### src/rtl/me_topk_collector.sv
// me_topk_collector
//   Top-K minimum-SAD tracker. It collects per-candidate SAD results for one
//   block and keeps the K best sorted ascending. After the block's last
//   candidate it drains them as a ranked list over a valid/ready handshake.
//
// Ports
//   clk, rst                 clock, asynchronous active-low reset
//   en_i, sad_valid_i        candidate accepted when both high (COLLECT only)
//   sad_i, row_i, col_i      candidate SAD and position
//   blk_last_i               last candidate of the block (qualified by sad_valid_i)
//   out_valid_o/out_ready_i  ranked-entry handshake
//   out_sad_o/row/col/rank   entry fields; rank 0 is the best
//   out_last_o               final entry of the block
//   busy_o                   high while draining; upstream must hold candidates
//   cand_cnt_o               accepted candidates this block, saturating
//   err_o                    sticky; a candidate arrived during drain and was dropped
module me_topk_collector #(
    parameter int SAD_W    = 14,
    parameter int COORD_W  = 5,
    parameter int K        = 4,
    parameter int TIE_MODE = 0,
    parameter int CNT_W    = 16
) (
    input  logic                                clk,
    input  logic                                rst,
    input  logic                                en_i,
    input  logic                                sad_valid_i,
    input  logic [SAD_W-1:0]                    sad_i,
    input  logic [COORD_W-1:0]                  row_i,
    input  logic [COORD_W-1:0]                  col_i,
    input  logic                                blk_last_i,
    output logic                                out_valid_o,
    input  logic                                out_ready_i,
    output logic [SAD_W-1:0]                    out_sad_o,
    output logic [COORD_W-1:0]                  out_row_o,
    output logic [COORD_W-1:0]                  out_col_o,
    output logic [((K > 1) ? $clog2(K) : 1)-1:0] out_rank_o,
    output logic                                out_last_o,
    output logic                                busy_o,
    output logic [CNT_W-1:0]                    cand_cnt_o,
    output logic                                err_o
);

    localparam int RW = (K > 1) ? $clog2(K) : 1;

    typedef struct packed {
        logic               vld;
        logic [SAD_W-1:0]   sad;
        logic [COORD_W-1:0] row;
        logic [COORD_W-1:0] col;
    } ent_t;

    typedef enum logic {COLLECT, DRAIN} state_t;

    state_t          state, state_nxt;
    ent_t [K-1:0]    ent, ent_ins;
    ent_t            cand, rd;
    logic [K-1:0]    q;
    logic [K:0]      vld_ext;
    logic [RW-1:0]   ptr;
    logic [CNT_W-1:0] cnt;
    logic            err;
    logic            rd_last, accept, xfer;

    assign cand = '{vld: 1'b1, sad: sad_i, row: row_i, col: col_i};

    // q[i]: candidate would rank ahead of entry i. Since the list is sorted
    // with invalid entries at the tail, q is monotonic; the first set bit is
    // the insertion point.
    for (genvar i = 0; i < K; i++) begin : g_cmp
        if (TIE_MODE != 0) begin : g_late
            assign q[i] = !ent[i].vld || (ent[i].sad >= sad_i);
        end else begin : g_early
            assign q[i] = !ent[i].vld || (ent[i].sad > sad_i);
        end
    end

    // Entries at or after the insertion point shift down by one; the
    // candidate lands at the insertion point; the tail entry falls off.
    always_comb begin
        ent_ins    = ent;
        ent_ins[0] = q[0] ? cand : ent[0];
        for (int i = 1; i < K; i++)
            ent_ins[i] = q[i-1] ? ent[i-1] : (q[i] ? cand : ent[i]);
    end

    // Read side: vld_ext carries a trailing 0 so the top entry is always last.
    always_comb begin
        vld_ext = '0;
        for (int i = 0; i < K; i++) vld_ext[i] = ent[i].vld;
    end

    always_comb begin
        rd      = '0;
        rd_last = 1'b0;
        for (int i = 0; i < K; i++) begin
            if (ptr == RW'(i)) begin
                rd      = ent[i];
                rd_last = !vld_ext[i+1];
            end
        end
    end

    // Outputs are functions of registers only; gated so idle outputs read 0.
    assign out_valid_o = (state == DRAIN) && rd.vld;
    assign out_last_o  = out_valid_o && rd_last;
    assign out_sad_o   = out_valid_o ? rd.sad : '0;
    assign out_row_o   = out_valid_o ? rd.row : '0;
    assign out_col_o   = out_valid_o ? rd.col : '0;
    assign out_rank_o  = out_valid_o ? ptr : '0;
    assign cand_cnt_o  = cnt;
    assign err_o       = err;

    assign accept = (state == COLLECT) && en_i && sad_valid_i;
    assign xfer   = out_valid_o && out_ready_i;

    always_ff @(posedge clk or negedge rst) begin
        if (!rst) state <= COLLECT;
        else      state <= state_nxt;
    end

    always_comb begin
        state_nxt = state;
        busy_o    = 1'b0;
        case (state)
            COLLECT: if (accept && blk_last_i) state_nxt = DRAIN;
            DRAIN: begin
                busy_o = 1'b1;
                if (xfer && out_last_o) state_nxt = COLLECT;
            end
            default: state_nxt = COLLECT;
        endcase
    end

    always_ff @(posedge clk or negedge rst) begin
        if (!rst) begin
            ent <= '0;
            ptr <= '0;
            cnt <= '0;
            err <= 1'b0;
        end else begin
            if (accept) begin
                ent <= ent_ins;
                if (cnt != '1) cnt <= cnt + CNT_W'(1);
            end
            if ((state == DRAIN) && en_i && sad_valid_i) err <= 1'b1;
            if (xfer) begin
                if (out_last_o) begin
                    for (int i = 0; i < K; i++) ent[i].vld <= 1'b0;
                    ptr <= '0;
                    cnt <= '0;
                end else begin
                    ptr <= ptr + RW'(1);
                end
            end
        end
    end

endmodule

### config.mk
export PLATFORM = asap7
export DESIGN_NAME = me_topk_collector
export DESIGN_NICKNAME = d
export VERILOG_FILES = /design/src/rtl/me_topk_collector.sv
export SDC_FILE = /design/constraint.sdc
export NUM_CORES = 1
export LEC_CHECK = 0
export BUFFER_PORTS_ARGS = -buffer_cell BUFx2_ASAP7_75t_R
export CAP_MARGIN = 20
export CORE_MARGIN = 1
export CORE_UTILIZATION = 50
export CORNER = BC
export CTS_BUF_LIST = BUFx8_ASAP7_75t_R
export DETAILED_ROUTE_END_ITERATION = 12
export GPL_TIMING_DRIVEN = 0
export PLACE_DENSITY = 0.7
export SLEW_MARGIN = 20
export SYNTH_ARGS = -nofsm -noshare
export SYNTH_HDL_FRONTEND = slang
export SYNTH_SLANG_ARGS = --single-unit
export TNS_END_PERCENT = 1
### constraint.sdc
# times in ps, capacitances in fF
create_clock -name clk -period 300 [get_ports clk]
set_clock_uncertainty 10 [all_clocks]
set_input_delay 60 -clock clk [delete_from_list [all_inputs] [get_ports clk]]
set_output_delay 60 -clock clk [all_outputs]
set_load 5 [all_outputs]
### asap7_excerpts/config.mk
# Excerpt of asap7/config.mk
# The design's config.mk overrides what is set with ?=.
export DONT_USE_CELLS          = *x1p*_ASAP7* *xp*_ASAP7*
export DONT_USE_CELLS          += SDF* ICG*
export MIN_ROUTING_LAYER       ?= M2
export MIN_CLK_ROUTING_LAYER   ?= M4
export MAX_ROUTING_LAYER       ?= M7
### asap7_excerpts/tech.lef
# Excerpt of asap7/lef/asap7_tech_1x_201209.lef
LAYER M1
  TYPE ROUTING ;
  DIRECTION VERTICAL ;
  PITCH 0.036 ;
  WIDTH 0.018 ;
END M1
LAYER M2
  TYPE ROUTING ;
  DIRECTION HORIZONTAL ;
  WIDTH 0.018 ;
  PITCH 0.045 0.036 ;
END M2
LAYER M3
  TYPE ROUTING ;
  DIRECTION VERTICAL ;
  PITCH 0.036 ;
  WIDTH 0.018 ;
END M3
LAYER M4
  TYPE ROUTING ;
  DIRECTION HORIZONTAL ;
  PITCH 0.048 ;
  WIDTH 0.024 ;
END M4
LAYER M5
  TYPE ROUTING ;
  DIRECTION VERTICAL ;
  PITCH 0.048 ;
  WIDTH 0.024 ;
END M5
LAYER M6
  TYPE ROUTING ;
  DIRECTION HORIZONTAL ;
  PITCH 0.064 ;
  WIDTH 0.032 ;
END M6
LAYER M7
  TYPE ROUTING ;
  DIRECTION VERTICAL ;
  PITCH 0.064 ;
  WIDTH 0.032 ;
  TYPE ROUTING ;
  DIRECTION VERTICAL ;
END M7
# Excerpt of asap7/lef/asap7sc7p5t_28_R_1x_220121a.lef
SITE asap7sc7p5t
  CLASS CORE ;
  SIZE 0.054 BY 0.270 ;
END asap7sc7p5t
### asap7_excerpts/setRC.tcl
# Excerpt of asap7/setRC.tcl
# kohm/um and fF/um, for estimates until the routed wires are extracted.
set_layer_rc -layer M2 -resistance 4.62311E-02 -capacitance 1.84542E-01
set_layer_rc -layer M3 -resistance 3.63251E-02 -capacitance 1.53955E-01
set_layer_rc -layer M4 -resistance 2.03083E-02 -capacitance 1.89434E-01
set_layer_rc -layer M5 -resistance 1.93005E-02 -capacitance 1.71593E-01
set_layer_rc -layer M6 -resistance 1.18619E-02 -capacitance 1.76146E-01
set_layer_rc -layer M7 -resistance 1.25311E-02 -capacitance 1.47030E-01
set_wire_rc -signal -resistance 3.23151E-02 -capacitance 1.73323E-01
set_wire_rc -clock -resistance 5.13971E-02 -capacitance 1.44549E-01
### asap7_excerpts/cells.lib
/* Excerpt of the cell library that the flow read, with its values unchanged. It holds, for a
   selection of cell families, the type with the most total area after synthesis (run 1). Some cells
   of the worst setup path after layout (run 1) are included. Delay tables are given for some arcs
   of that path. The other tables are samples, cut to their first index points. Units and nominal
   conditions, the same in each file, are given once. Other cells, attributes and tables are
   omitted. */
/* asap7/lib/NLDM/asap7sc7p5t_AO_RVT_FF_nldm_211120.lib.gz */
library (asap7sc7p5t_AO_RVT_FF_nldm_211120) {
  delay_model : table_lookup;
  capacitive_load_unit (1,ff);
  leakage_power_unit : "1pW";
  time_unit : "1ps";
  voltage_unit : "1V";
  nom_temperature : 0;
  nom_voltage : 0.77;
  operating_conditions (PVT_0P77V_0C) {
    process : 1;
    temperature : 0;
    voltage : 0.77;
  }
  cell (AO221x1_ASAP7_75t_R) {
    area : 0.1458;
    leakage_power () {
      value : 77.6341;
    }
    pin (Y) {
      direction : output;
      function : "(A1 * A2) + (B1 * B2) + (C)";
    }
    pin (A1) {
      direction : input;
      capacitance : 0.524398;
    }
    pin (A2) {
      direction : input;
      capacitance : 0.490212;
    }
    pin (B1) {
      direction : input;
      capacitance : 0.570435;
    }
    pin (B2) {
      direction : input;
      capacitance : 0.537586;
    }
    pin (C) {
      direction : input;
      capacitance : 0.534412;
    }
  }
}
/* asap7/lib/NLDM/asap7sc7p5t_INVBUF_RVT_FF_nldm_220122.lib.gz */
library (asap7sc7p5t_INVBUF_RVT_FF_nldm_211120) {
  lu_table_template (delay_template_7x7_x1) {
    variable_1 : input_net_transition;
    variable_2 : total_output_net_capacitance;
  }
  cell (BUFx3_ASAP7_75t_R) {
    area : 0.08748;
    pin (Y) {
      direction : output;
      function : "A";
      timing () {
        related_pin : "A";
        timing_sense : positive_unate;
        timing_type : combinational;
        cell_fall (delay_template_7x7_x1) {
          index_1 ("5, 10, 20, 40, 80, 160, 320");
          index_2 ("1.44, 2.88, 5.76, 11.52, 23.04, 46.08, 92.16");
          values ( \
            "12.1753, 13.7857, 16.5021, 21.2998, 30.376, 48.2728, 83.9723", \
            "13.7892, 15.4008, 18.1104, 22.91, 31.9999, 49.9048, 85.5989", \
            "16.8735, 18.4813, 21.196, 26.0084, 35.091, 52.977, 88.6855", \
            "21.4569, 23.1935, 26.0286, 30.9357, 40.0614, 57.9568, 93.6266", \
            "27.9178, 29.7985, 32.795, 37.8172, 47.0131, 64.9496, 100.498", \
            "36.7644, 38.8452, 42.1467, 47.4446, 56.6964, 74.5096, 110.114", \
            "49.6091, 51.953, 55.6697, 61.3955, 71.0156, 88.8578, 124.479" \
          );
        }
      }
    }
    pin (A) {
      direction : input;
      capacitance : 0.693513;
    }
  }
}
/* asap7/lib/NLDM/asap7sc7p5t_OA_RVT_FF_nldm_211120.lib.gz */
library (asap7sc7p5t_OA_RVT_FF_nldm_211120) {
  cell (OA211x2_ASAP7_75t_R) {
    area : 0.11664;
    leakage_power () {
      value : 109.87;
    }
    pin (Y) {
      direction : output;
      function : "(A1 * B * C) + (A2 * B * C)";
    }
    pin (A1) {
      direction : input;
      capacitance : 0.541166;
    }
    pin (A2) {
      direction : input;
      capacitance : 0.570419;
    }
    pin (B) {
      direction : input;
      capacitance : 0.437017;
    }
    pin (C) {
      direction : input;
      capacitance : 0.447261;
    }
  }
}
/* asap7/lib/NLDM/asap7sc7p5t_SIMPLE_RVT_FF_nldm_211120.lib.gz */
library (asap7sc7p5t_SIMPLE_RVT_FF_nldm_250407) {
  cell (AND3x1_ASAP7_75t_R) {
    area : 0.08748;
    cell_leakage_power : 64.4823;
    leakage_power () {
      value : 64.4823;
    }
    pin (Y) {
      direction : output;
      function : "(A * B * C)";
    }
    pin (A) {
      direction : input;
      capacitance : 0.653322;
    }
    pin (B) {
      direction : input;
      capacitance : 0.612447;
    }
    pin (C) {
      direction : input;
      capacitance : 0.645417;
    }
  }
  cell (NAND2x1_ASAP7_75t_R) {
    area : 0.08748;
    cell_leakage_power : 73.0228;
    leakage_power () {
      value : 73.0228;
    }
    pin (Y) {
      direction : output;
      function : "(!A) + (!B)";
    }
    pin (A) {
      direction : input;
      capacitance : 1.07898;
    }
    pin (B) {
      direction : input;
      capacitance : 1.08055;
    }
  }
}
/* asap7/lib/NLDM/asap7sc7p5t_SEQ_RVT_FF_nldm_220123.lib */
library (asap7sc7p5t_SEQ_RVT_FF_nldm_220123) {
  lu_table_template (delay_template_7x7) {
    variable_1 : input_net_transition;
    variable_2 : total_output_net_capacitance;
  }
  power_lut_template (passive_power_template_7x1) {
    variable_1 : input_transition_time;
  }
  cell (DFFASRHQNx1_ASAP7_75t_R) {
    area : 0.37908;
    leakage_power () {
      value : 190.671;
    }
    pin (QN) {
      direction : output;
      function : "IQN";
      timing () {
        related_pin : "CLK";
        timing_sense : non_unate;
        timing_type : rising_edge;
        cell_fall (delay_template_7x7) {
          index_1 ("5, 10, 20, 40, 80, 160, 320");
          index_2 ("0.72, 1.44, 2.88, 5.76, 11.52, 23.04, 46.08");
          values ( \
            "36.5224, 40.4407, 46.7566, 56.3899, 71.9257, 99.6584, 153.253", \
            "38.0546, 41.9779, 48.2945, 57.9249, 73.4601, 101.169, 154.744", \
            "40.8568, 44.7739, 51.0991, 60.73, 76.2625, 103.966, 157.508", \
            "45.0069, 48.9207, 55.2367, 64.8754, 80.4174, 108.155, 161.747", \
            "50.5199, 54.4289, 60.7485, 70.3828, 85.9414, 113.695, 167.257", \
            "57.7569, 61.6462, 67.9493, 77.5765, 93.1119, 120.851, 174.49", \
            "66.8251, 70.6945, 76.9778, 86.5942, 102.135, 129.85, 183.41" \
          );
        }
      }
    }
    pin (CLK) {
      direction : input;
      capacitance : 0.503152;
      internal_power () {
        when : "(!D * !RESETN * !SETN * !QN)";
        rise_power (passive_power_template_7x1) {
          index_1 ("5, 10, 20");
          values ( \
            "0.3345, 0.32966, 0.324972" \
          );
        }
      }
    }
    pin (D) {
      direction : input;
      capacitance : 0.623429;
    }
    pin (RESETN) {
      direction : input;
      capacitance : 0.802909;
    }
    pin (SETN) {
      direction : input;
      capacitance : 1.16446;
    }
    ff (IQN,IQNN) {
      clear : "!SETN";
      clocked_on : "CLK";
      next_state : "!D";
      preset : "!RESETN";
    }
  }
}
# Yosys cells after proc, flatten, opt, wreduce, memory -nomap -nowiden
# Cells that the tools add are included.
dict set report word_totals {
  register_bits 120
  in_bits 30
  out_inout_bits 46
}
dict set report classes {
  add_sub_neg 2
  n_lt_le_gt_ge 4
  n_eq_ne 4
  muxes 37
  bitwise_logic 1
  n_reduce_logical 25
}
# cell count
set ops {}
lappend ops {{25-bit 2-to-1 mux} 11}
lappend ops {{100-bit 2-to-1 mux} 1}
lappend ops {{16-bit 2-to-1 mux} 4}
lappend ops {{14-bit greater-than comparator} 4}
lappend ops {{16-bit by 1-bit adder with 16-bit output, second input constant} 1}
lappend ops {{16-bit inequality test, second input constant} 1}
lappend ops {{1-bit 2-to-1 mux} 15}
lappend ops {{14-bit 2-to-1 mux} 1}
lappend ops {{5-bit 2-to-1 mux} 2}
lappend ops {{1-bit logical AND} 9}
lappend ops {{2-bit AND reduction} 4}
lappend ops {{2-bit nonzero test} 3}
lappend ops {{2-bit == test, second input constant} 2}
lappend ops {{1-bit zero test} 4}
lappend ops {{1-bit logical OR} 4}
lappend ops {{2-bit 2-to-1 mux} 2}
lappend ops {{2-bit by 1-bit adder with 2-bit output, second input constant} 1}
lappend ops {{2-bit by 1-bit == test with 1-bit output, second input constant} 1}
lappend ops {{2-bit zero test} 1}
lappend ops {{1-bit one-hot mux with 2 select lines} 1}
lappend ops {{1-bit inverter} 1}

# Depth between registers and ports, before layout
# Gate-level depths: netlist (run 1).
dict set report logic_depth {
  ltp_word 10
  ltp_mapped 10
  ltp_nobuf 7
}

# Least setup slack after synthesis (run 1)
# Ideal clock, no wire load.
dict set report synth_timing {
  path_kind {input -> register}
  startpoint {input port sad_i[12]}
  endpoint {register ent[48] (netlist bit)}
  setup_time_ps 15.4
  arrival_time_ps 261.0
  required_ps 274.6
  path_slack_ps 13.6
  stages 9
  n_path_buf 2
  cell_sequence {BUFx4f > XNOR2x2 > OR5x1 > OR3x1 > OA221x2 > OR2x2 > AO21x2 > BUFx3 > AOI221x1}
}
dict set report synth_between {
  elab_chain_cells 4
  word_cells_on_any_way 7
}
# item line
set synth_lines {}
lappend synth_lines {{start, declared} 28} ;# input logic [SAD_W-1:0] sad_i,
lappend synth_lines {{14-bit greater-than comparator} 74} ;# assign q[i] = !ent[i].vld || (ent[i].sad > sad_i);
lappend synth_lines {{1-bit logical OR} 74}
lappend synth_lines {{2-bit nonzero test (no line)} n/a}
lappend synth_lines {{2-bit AND reduction (no line)} n/a}
lappend synth_lines {{end signal, assigned} 143} ;# ent <= ent_ins;
lappend synth_lines {{end, declared} 56} ;# ent_t [K-1:0] ent, ent_ins;
# Several ways; a longest one is shown, not always the timed one.
# A chain may end at the register's enable or synchronous reset.

# Worst setup path in the final report (run 1)
dict set report layout_timing {
  startpoint {register ptr[0]}
  endpoint {output port out_sad_o[2]}
}
dict set report layout_between {
  elab_chain_cells 7
  word_cells_on_any_way 10
}
# item line
set layout_lines {}
lappend layout_lines {{start, declared} 60} ;# logic [RW-1:0] ptr;
lappend layout_lines {{start signal, assigned} 153} ;# ptr <= ptr + RW'(1);
lappend layout_lines {{2-bit zero test} 97} ;# if (ptr == RW'(i)) begin
lappend layout_lines {{25-bit 2-to-1 mux (3 in a row)} 97}
lappend layout_lines {{25-bit 2-to-1 mux (*)} 97}
lappend layout_lines {{1-bit logical AND} 105} ;# assign out_valid_o = (state == DRAIN) && rd.vld;
lappend layout_lines {{14-bit 2-to-1 mux (*)} 107} ;# assign out_sad_o = out_valid_o ? rd.sad : '0;
lappend layout_lines {{end, declared} 34} ;# output logic [SAD_W-1:0] out_sad_o,
# Mark *: on every way between the ends. The rest lies on a longest branch, timed or not.

# The excerpt's cells in the synthesized netlist (run 1)
# lib_cell count area_um2
set synth_cells_by_type {}
lappend synth_cells_by_type {DFFASRHQNx1 120 45.490}
lappend synth_cells_by_type {OA211x2 66 7.698}
lappend synth_cells_by_type {AND3x1 81 7.086}
lappend synth_cells_by_type {NAND2x1 78 6.823}
lappend synth_cells_by_type {AO221x1 41 5.978}
lappend synth_cells_by_type {BUFx3 19 1.662}
lappend synth_cells_by_type {{other types (39)} 512 50.082}
lappend synth_cells_by_type {total 917 124.819}

# Worst setup path after layout (run 1), arc by arc
# With extracted wires. A load is pins plus wire; the timer also models wire resistance, so a delay can differ from the table's value at that load.
dict set report layout_launch {
  path_kind {register -> output}
  launch_clock_arrival_ps 48.7
}
# lib_cell pins edge_in_out input_wire_delay_ps input_slew_ps load_cap_fF arc_delay_ps
set layout_arcs {}
lappend layout_arcs {DFFASRHQNx1 CLK->QN rise->fall 0.0 12.8 0.79 39.2}
lappend layout_arcs {BUFx3 A->Y fall->fall 0.1 14.6 6.20 19.6}
lappend layout_arcs {BUFx6f A->Y fall->fall 0.7 14.4 4.44 15.4}
lappend layout_arcs {OA211x2 A1->Y fall->fall 0.3 7.8 1.01 22.1}
lappend layout_arcs {OA21x2 A1->Y fall->fall 0.1 10.0 1.96 18.9}
lappend layout_arcs {BUFx6f A->Y fall->fall 0.1 9.5 13.23 16.4}
lappend layout_arcs {BUFx6f A->Y fall->fall 4.5 21.0 5.83 18.0}
lappend layout_arcs {OA21x2 B->Y fall->fall 1.0 9.5 1.76 14.3}
lappend layout_arcs {BUFx6f A->Y fall->fall 0.3 9.1 5.18 14.1}
dict set report layout_path_end {
  arrival_time_ps 234.2
  required_ps 230.0
  path_slack_ps -4.2
}

==> results of run 1 <==
==> synthesized netlist by cell type (4+ instances only) <==
library cell,count,area (um2)
BUFx3,19,1.66
AOI221x1,20,4.08
OAI21x1,23,2.68
OA21x2,44,4.49
OA22x2,10,1.46
XNOR2x1,4,0.700
BUFx2,48,3.50
DFFASRHQNx1,120,45.5
AND4x1,4,0.408
XOR2x2,10,1.60
OR4x1,12,1.22
AO22x1,4,0.525
OA211x2,66,7.70
MAJx2,8,1.05
NOR2x1,39,3.41
XNOR2x2,21,3.37
OR5x1,10,1.17
AO221x2,8,1.28
NAND2x1,78,6.82
OR2x2,17,1.49
AO21x1,4,0.350
AO221x1,41,5.98
AND2x2,53,4.64
AND3x1,81,7.09
OR3x1,25,2.19
INVx1,111,4.86
==> registers in the layout (all words and copies together) (netlist names) <==
signal	cells
state	1
cand_cnt_o	16
ptr	2
ent	100
err_o	1
==> cell type report <==
cell class,count,area share (%)
well taps,116,2.30
clock buffers,19,2.26
tie cells,120,3.57
repair buffers,83,5.74
flip-flops and latches,120,30.9
clock inverters,13,0.911
multi-input cells,612,46.5
inverters,111,3.31
plain buffers,72,4.54
==> final timing paths <==
check                             from        endpoint  slack [ps]
setup / recovery                ptr[0]    out_sad_o[2]          -4
hold / removal                     rst         ent[67]           7
setup reg to reg               ent[48]         ent[65]           2
hold reg to reg                 ent[0]          ent[0]          32
max in group asynchronous          rst         ent[11]         194
min in group clk           out_ready_i  cand_cnt_o[15]          12
==> power breakdown <==
group	total, mW	switching (mW)	internal, mW
combinational	2.78	1.42	1.35
sequential	1.35	0.338	1.01
clock	0.592	0.281	0.311
total	4.72	2.04	2.68
==> per-layer routing <==
metal	track usage [%]	share of wire, %	vias to the layer above
M1	-	-	3567
M2	30.5	35	5751
M3	26.4	50	857
M4	3.18	13	85
M5	2.87	2.2	2
M6	0	0.059	0
M7	0	0	-
==> what timing repair did <==
item | 4_1_cts | 5_1_grt
endpoints found under the setup margin | 53 | 44
gates resized for setup | 80 | 11
hold endpoints to repair | 0 | 0
setup buffers | 8 | 2
pin swaps | 0 | 6
gates cloned | 2 | 0
hold buffers | 0 | 0
==> worst max-delay path, stage by stage, from the launching register on <==
cell and delay, ps:
DFFASRHQNx1 39, BUFx3 20, BUFx6f 15, OA211x2 22, OA21x2 19, BUFx6f 16, BUFx6f 18, OA21x2 14
BUFx6f 14
==> cell families (layout without fill, tap and decap cells) <==
family	count (synthesis)	count (layout)	share of synthesized area [%]
xor+xnor	35	35	4.54
simple gates	331	331	24.1
compound gates	238	238	25.2
buf+inv	184	298	8.77
fa+ha+maj	8	8	0.841
flops	120	120	36.4
other cells	1	120	0.0350
==> per-stage QoR <==
| stage | instances | TNS (ps) | power [mW] | util, % |
|---|---|---|---|---|
| final | 1266 | -45.2 | 4.72 | 59.6 |
| after floorplan | 1036 | 0 | 3.39 | - |
| after global routing | 1266 | -131 | 4.84 | 59.6 |
| after detailed placement | 1223 | -1827 | 3.89 | 56.3 |
| after global placement | 1221 | -1884 | 3.88 | 56.1 |
| after CTS | 1265 | -18.0 | 4.67 | 59.4 |
==> run metrics, run 1 <==
Worst Path Required 230 ps; Total Nets Final approximately 1200; Synthesis Warnings 1; area delta synth->final 17.9%; port bufs 69; Die Span X 17.8 um; PD cells about 32000 nW/um2; Final Cycle Share 101%; Total Routing Usage GR 12.9%; Diodes inserted 0; clock latency on the worst-skew pair ~49 ps; RSZ-0062 raised after global routing yes; total core area 247 um2; pre-CTS WS -25.4 ps; syn_area_per_cell approximately 0.14 um2; CTS Buffer Depth 2; wl on M2 1190 um; Max Cap Viol 0; TritonRoute pass-1 iters 6; register area 45.5 um2; Hold WS 7.18 ps; gr ovfl total 0; vias post-DR ~10000; largest net degree at the start of global routing between 40 and 50; startpoint types flop; Final ANT Viol Nets 0; multi-input logic area between 60 and 70 um2; # fillers between 1000 and 1500; DIE AREA 317 um2; Iter 0 DRT Violations 326; routed len/inst 2.68 um; CP Capture Type output pin; Final WS setup -4.18 ps; final wirelength 3400 um; ys async rst share 100%; Crit Path Max Fanout 7; routed length on M3 1690 um; prevailing post-synth register cell DFFASRHQNx1; # IOs between 70 and 80; Synth Instances just over 900; Netlist cell types 45; worst setup path class flop to output pin; post-synthesis register bit count 120; DRC 0; M4 wire len around 450 um; first-pass GRT wire length 5030 um; share of layout cells above drive strength 1 38.3%; Fmax achieved 3290 MHz; Mapped Area 125 um2; CTS tree done; most frequent cells in the layout 120 x DFFASRHQNx1, 120 x TIEHIx1, 110 x INVx1; Root Buffer BUFx8; crit path time final 304 ps; Max-slew headroom 60.5%; Hold Vio Cnt, Final 0; worst endpoint data arrival time 234 ps; leak pwr about 80 nW; sequential area share after synthesis 36.4%; worst-margin pin slew 126 ps; status finished with violations; final instance area 147 um2; Reg2Reg Depth 8; Final Max Tran Viols 0; dpl hpwl 2430 um; Clock Pin Slew Worst Setup and Hold Paths 13 ps; VDD IR-drop max 8510 uV; Cell Rows 58; failing checks negative setup slack; DP Area 139 um2; Setup-failing EPs final 16; Die Ht about 18 um; vias in the first global route 8943; initial core utilization 50.5%; Hold Crit Class input pin to asynchronous set/reset pin; clock sinks 120; routed vias/inst between 8 and 9; Placer Congestion 0.612; CTS buffer count 17; CTS H-Tree Depth 4
Power figures use the tool's default switching activity.
==> inputs of run 2 (changes only) <==
- CORE_MARGIN: 1 -> 1.2
- MAX_ROUTING_LAYER: not set -> M5
==> run 2 against run 1 <==
  * The flow still finishes with violations (negative setup slack)
  * Clock-buffer cell count decreased by 2
  * Sequential share of layout area about the same
  * Fmax decreased by 0.94%
  * Utilization increased by 1.2 points
  * Design area about the same
  * Die area increased by 4.5%
  * Sequential power about the same
  * Cell count decreased by 0.39%
  * Clock power decreased by 4.1%
  * Via count decreased by 0.60%
  * Routed wire length increased by 1.3%
  * Hold slack got worse by 3.3 ps
  * Critical endpoint is now ent[38]
==> run metrics, run 2 (synthesis results as in run 1) <==
gr ovfl total 0 (unchanged); crit path time final 307 ps (+2.87 ps); routed length on M3 1670 um (-1.2%); pre-CTS WS -23.9 ps (+1.50 ps); slowest stage delay, CP 61 ps (+22 ps); RSZ-0062 raised after global routing yes; final instance area 147 um2 (about the same); Largest Register ent; setup tns final -88.9 ps (-43.8 ps); Max-slew headroom 69.8% (+9.3 points); Final Max Tran Viols 0 (unchanged); CTS tree done; vias post-DR 10200 (-0.60%); port bufs 69 (unchanged); largest net degree at the start of global routing 48 (+2.1%); CP Capture Type flop; Iter 0 DRT Violations 366 (+12%); DRC 0 (unchanged); TritonRoute pass-1 iters 4 (-2); Clock Pin Slew Worst Setup and Hold Paths 15 ps (+3 ps); wl on M2 1230 um (+3.6%); Die Span X 18.2 um (+2.2%); Crit Path Max Fanout 10 (+3); vias in the first global route 8764 (-2.0%); Placer Congestion 0.692 (+13%); Total Nets Final 1164 (-0.26%); Hold Crit Class input pin to asynchronous set/reset pin; Setup-failing EPs final 31 (+15); Final Cycle Share 102% (+0.96 points); Root Buffer BUFx8; final wirelength 3440 um (+1.3%); CTS H-Tree Depth 4 (unchanged); initial core utilization 51.6% (+1.1 points); Final WS setup -7.05 ps (-2.87 ps); clock sinks 120 (unchanged); first-pass GRT wire length 4980 um (-1.1%); Die Ht 18.2 um (+2.2%); leak pwr 78.7 nW (-0.34%); Max Cap Viol 0 (unchanged); status finished with violations; routed len/inst 2.73 um (+1.7%); share of layout cells above drive strength 1 37.9% (-0.34 points); most frequent cells in the layout 120 x DFFASRHQNx1, 120 x TIEHIx1, 112 x INVx1; Hold WS 3.84 ps (-3.34 ps); Fmax achieved 3260 MHz (-0.94%); area delta synth->final 17.8% (about the same); clock latency on the worst-skew pair 53 ps (+4 ps); CTS Hold Bufs 0 (unchanged); worst endpoint data arrival time 341 ps (+107 ps); # IOs 76 (unchanged); worst setup path class flop to flop; Worst Path Required 334 ps (+104 ps); total core area 242 um2 (-2.1%); CTS buffer count 17 (unchanged); dpl hpwl 2430 um (about the same); CP Cell Sequence XNOR2x1, OR5x1, OR3x1, OA211x2, OR2x2, BUFx6f, AND2x4, BUFx12f, AO221x2; M4 wire len 462 um (+3.6%); DIE AREA 331 um2 (+4.5%); max reg flops 100 (unchanged); Hold Vio Cnt, Final 0 (unchanged); startpoint types flop; slowest stage cell, crit path DFFASRHQNx1; CTS Buffer Depth 2 (unchanged); PD cells 32000 nW/um2 (-0.34%); Pwr Total 4.70 mW (-0.41%); failing checks negative setup slack; Total Routing Usage GR 16.1% (+3.2 points); placed cells 1221 (-0.16%); VDD IR-drop max 9310 uV (+9.4%); final cell count without fillers 1261 (-0.39%); Diodes inserted 0 (unchanged); Cell Rows 57 (-1.7%); worst-margin pin slew 96.6 ps (-29.8 ps); routed vias/inst 8.09 (-0.21%); Final ANT Viol Nets 0 (unchanged); final core utilization 60.8% (+1.2 points); DP Area 139 um2 (about the same)
[run 2: cell count changes in the layout (fill, tap and decap cells not counted), moves of 2 or more]
cell / previous run / this run
INVx3: 4 / 2
BUFx4f: 4 / 9
INVx1: 110 / 112
BUFx8: 19 / 17
BUFx2: 85 / 77
BUFx6f: 29 / 27
[run 2: final cells by class]
class	instances	area [um2]
Fill cell	1366	94.8
Clock buffer	17	2.97
Inverter	111	4.87
Tap cell	114	3.32
Clock inverter	15	1.65
Multi-Input combinational cell	612	68.3
Tie cell	120	5.25
Timing Repair Buffer	80	8.09
Buffer	72	7.09
Sequential cell	120	45.5
[run 2: critical path, delay by kind of cell (launching register included)]
kind | cells | cell delay [ps]
AOI/OAI and AO/OA | 2 | 55
xor gates and xnor gates | 1 | 23
buffers and inverters | 2 | 33
DFF | 1 | 61
and+or+nand+nor | 4 | 108
[run 2: metal layers]
layer	part of all wire [%]	track usage (%)	up-vias
M1	-	-	3559
M2	36	30.0	5702
M3	48	24.7	844
M4	13	3.15	95
M5	2.4	2.57	0
M6	0	-	0
M7	0	-	-
[run 2: path summary, 6_finish.rpt]
path | start | endpoint | slack (ps) | cells past startpoint
setup / recovery | ent[23] | ent[38] | -7 | 9
hold / removal | rst | ent[30] | 4 | 1
setup reg to reg | ent[23] | ent[38] | -7 | 9
hold reg to reg | ent[6] | ent[6] | 32 | 1
max in group asynchronous | rst | ent[39] | 199 | 2
min in group clk | out_ready_i | cand_cnt_o[15] | 11 | 2
[run 2: what timing repair did]
action / 4_1_cts / 5_1_grt
gates cloned: 0 / 2
pin swaps: 3 / 1
endpoints found under the setup margin: 56 / 45
setup buffers: 4 / 3
gates resized for setup: 31 / 74
[run 2: power breakdown]
group	total, mW	internal [mW]	switching (mW)
clock	0.568	0.284	0.284
combinational	2.77	1.36	1.41
sequential	1.36	1.01	0.345
==> inputs of run 3 (changes only) <==
- PLACE_DENSITY: 0.7 -> 0.76
==> run 3 against run 2 <==
  * The run still ends with negative setup slack unresolved
  * Flip-flop and latch count stayed put
  * Clock-buffer cell count stayed put
  * Utilization is 0.16 points higher
  * Critical endpoint is now out_sad_o[8]
  * Highest routed layer unchanged
==> run metrics, run 3 (synthesis results as in run 1) <==
R2R setup slack -0.9 ps (+6 ps); Final ANT Viol Nets 0 (unchanged); worst endpoint data arrival time 235 ps (-106 ps); Iter 0 DRT Violations 341 (-6.8%); sequential share of power 28.7% (-0.2 points); Clock Pin Slew Worst Setup and Hold Paths 15 ps (about the same); delay-heaviest family, CP buffers and inverters; gr ovfl total 0 (unchanged); Total Routing Usage GR 16.4% (+0.27 points); grt M2 use 30.0% (+0.032 points); TritonRoute pass-1 iters 4 (unchanged); DIE AREA 331 um2 (unchanged); multi-input logic area 68.4 um2 (about the same); worst-margin pin slew 105 ps (+8.93 ps); routed len/inst 2.74 um (+0.30%); worst setup path class flop to output pin; Max Cap Viol 0 (unchanged); Largest Register ent; CTS Buffer Depth 2 (unchanged); clock latency on the worst-skew pair 51 ps (-2 ps); area delta synth->final 18.1%; PD cells 32000 nW/um2 (about the same); CTS tree done; initial core utilization 51.6% (unchanged); M4 Track Usage GR 3.66% (+0.51 points); placed cells 1221 (unchanged); crit path time final 305 ps (-1.91 ps); Root Buffer BUFx8; register area 45.5 um2 (unchanged); max reg flops 100 (unchanged); # IOs 76 (unchanged); RSZ-0062 raised after global routing yes; leak pwr 78.7 nW (about the same); startpoint types flop; CP Cell Sequence BUFx3, BUFx6f, OA211x2, OA21x2, BUFx6f, BUFx6f, OA21x2, BUFx6f; port bufs 69 (unchanged); Sw Ratio 43.8% (+0.32 points); Final Cycle Share 102% (-0.64 points); pre-CTS WS -24.5 ps (-0.597 ps); # fillers 1338 (-2.0%); most frequent cells in the layout 120 x DFFASRHQNx1, 120 x TIEHIx1, 110 x INVx1; first-pass GRT wire length 5080 um (+2.2%); Max-slew headroom 67.0% (-2.8 points); Total Nets Final 1165 (+0.086%); CP Capture Type output pin; Crit Path Max Fanout 7 (-3); Hold Vio Cnt, Final 0 (unchanged); status finished with violations; Diodes inserted 0 (unchanged); Worst Path Required 230 ps (-104 ps); Psw 2.06 mW (+1.0%); Placer Congestion 0.696 (+0.58%); clock sinks 120 (unchanged); cell-internal power 2.65 mW (-0.28%); critical path buffer and inverter count 5 (+3); M4 wire len 559 um (+21%); VDD IR-drop max 11400 uV (+22%); failing checks negative setup slack; final wirelength 3460 um (+0.38%); most used cell, CP BUFx6f; Setup-failing EPs final 25 (-19%); CTS H-Tree Depth 4 (unchanged); routed vias/inst 8.13 (+0.48%); vias in the first global route 9001 (+2.7%); vias post-DR 10300 (+0.56%); Die Span X 18.2 um (unchanged); clock power share 12.5% (+0.4 points); DRC 0 (unchanged); largest net degree at the start of global routing 47 (-2.1%); slowest stage cell, crit path DFFASRHQNx1; slowest stage delay, CP 39 ps (-22 ps); Top Usage Layer GRT M2; routed length on M3 1660 um (-0.54%); Cell Rows 57 (unchanged); Fmax achieved 3280 MHz (+0.62%); Hold Crit Class input pin to asynchronous set/reset pin; share of layout cells above drive strength 1 38.2% (+0.23 points); GR Util M3 25.0% (+0.26 points); Final WS setup -5.15 ps (+1.91 ps); total core area 242 um2 (unchanged); wl on M2 1140 um (-7.8%); CTS buffer count 17 (unchanged); Final Max Tran Viols 0 (unchanged); final cell count without fillers 1262 (+0.079%); combinational power share 58.8% (-0.2 points); Die Ht 18.2 um (unchanged); dpl hpwl 2410 um (-0.88%)
-- run 3: worst register-to-register path, stage delays in order (launching register included) --
cell	delay, ps
DFFASRHQNx1	61
XNOR2x1	24
OR5x1	34
OR3x1	29
OA211x2	29
OR2x2	22
BUFx6f	17
AND2x4	20
BUFx6f	18
AO221x2	30
-- run 3: metrics by stage --
stage | power (mW) | utilization, % | area (um2) | hold slack (ps) | setup TNS (ps)
finish | 4.72 | 61.0 | 147 | 6.93 | -66.5
detailed placement | 3.89 | 57.5 | 139 | 31.5 | -1855
floorplan | 3.39 | - | 130 | 29.9 | 0
global route | 4.84 | 61.0 | 147 | 9.47 | -219
CTS | 4.63 | 60.6 | 147 | 8.18 | -17.1
global placement | 3.87 | 57.2 | 138 | 31.2 | -1763
-- run 3: final cells by class --
cell class / instances / share of cell area [%]
Clock buffer: 17 / 2.02
Multi-Input combinational cell: 612 / 46.4
Buffer: 73 / 4.53
Timing Repair Buffer: 80 / 5.58
Clock inverter: 15 / 1.53
Sequential cell: 120 / 30.8
Tie cell: 120 / 3.56
Tap cell: 114 / 2.25
Inverter: 111 / 3.30
-- run 3: final timing paths --
path / from / end / cells after the start
setup / recovery: ptr[0] / out_sad_o[8] / 8
hold / removal: rst / ent[55] / 1
setup reg to reg: ent[23] / ent[39] / 9
hold reg to reg: ent[5] / ent[5] / 1
max in group asynchronous: rst / ent[40] / 2
min in group clk: out_ready_i / cand_cnt_o[15] / 2
-- run 3: metal layers --
metal  vias up  share of wire, %
M1        3562                 -
M2        5577                33
M3        1010                48
M4         108                16
M5           0               3.0
M6           0                 0
M7           -                 0
-- run 3: what timing repair did --
action | CTS | global route
endpoints found under the hold margin | 0 | 0
gates cloned | 2 | 2
setup endpoints to repair | 50 | 45
pin swaps | 2 | 3
resized for setup | 72 | 23
setup buffers | 5 | 0
hold buffers | 0 | 0
-- run 3: power groups by stage --
stage	clock, mW	sequential [mW]	combinational, mW
detailed placement	0	1.37	2.52
global route	0.607	1.37	2.85
floorplan	0	1.33	2.06
CTS	0.587	1.35	2.69
finish	0.588	1.35	2.77
global placement	0	1.37	2.50
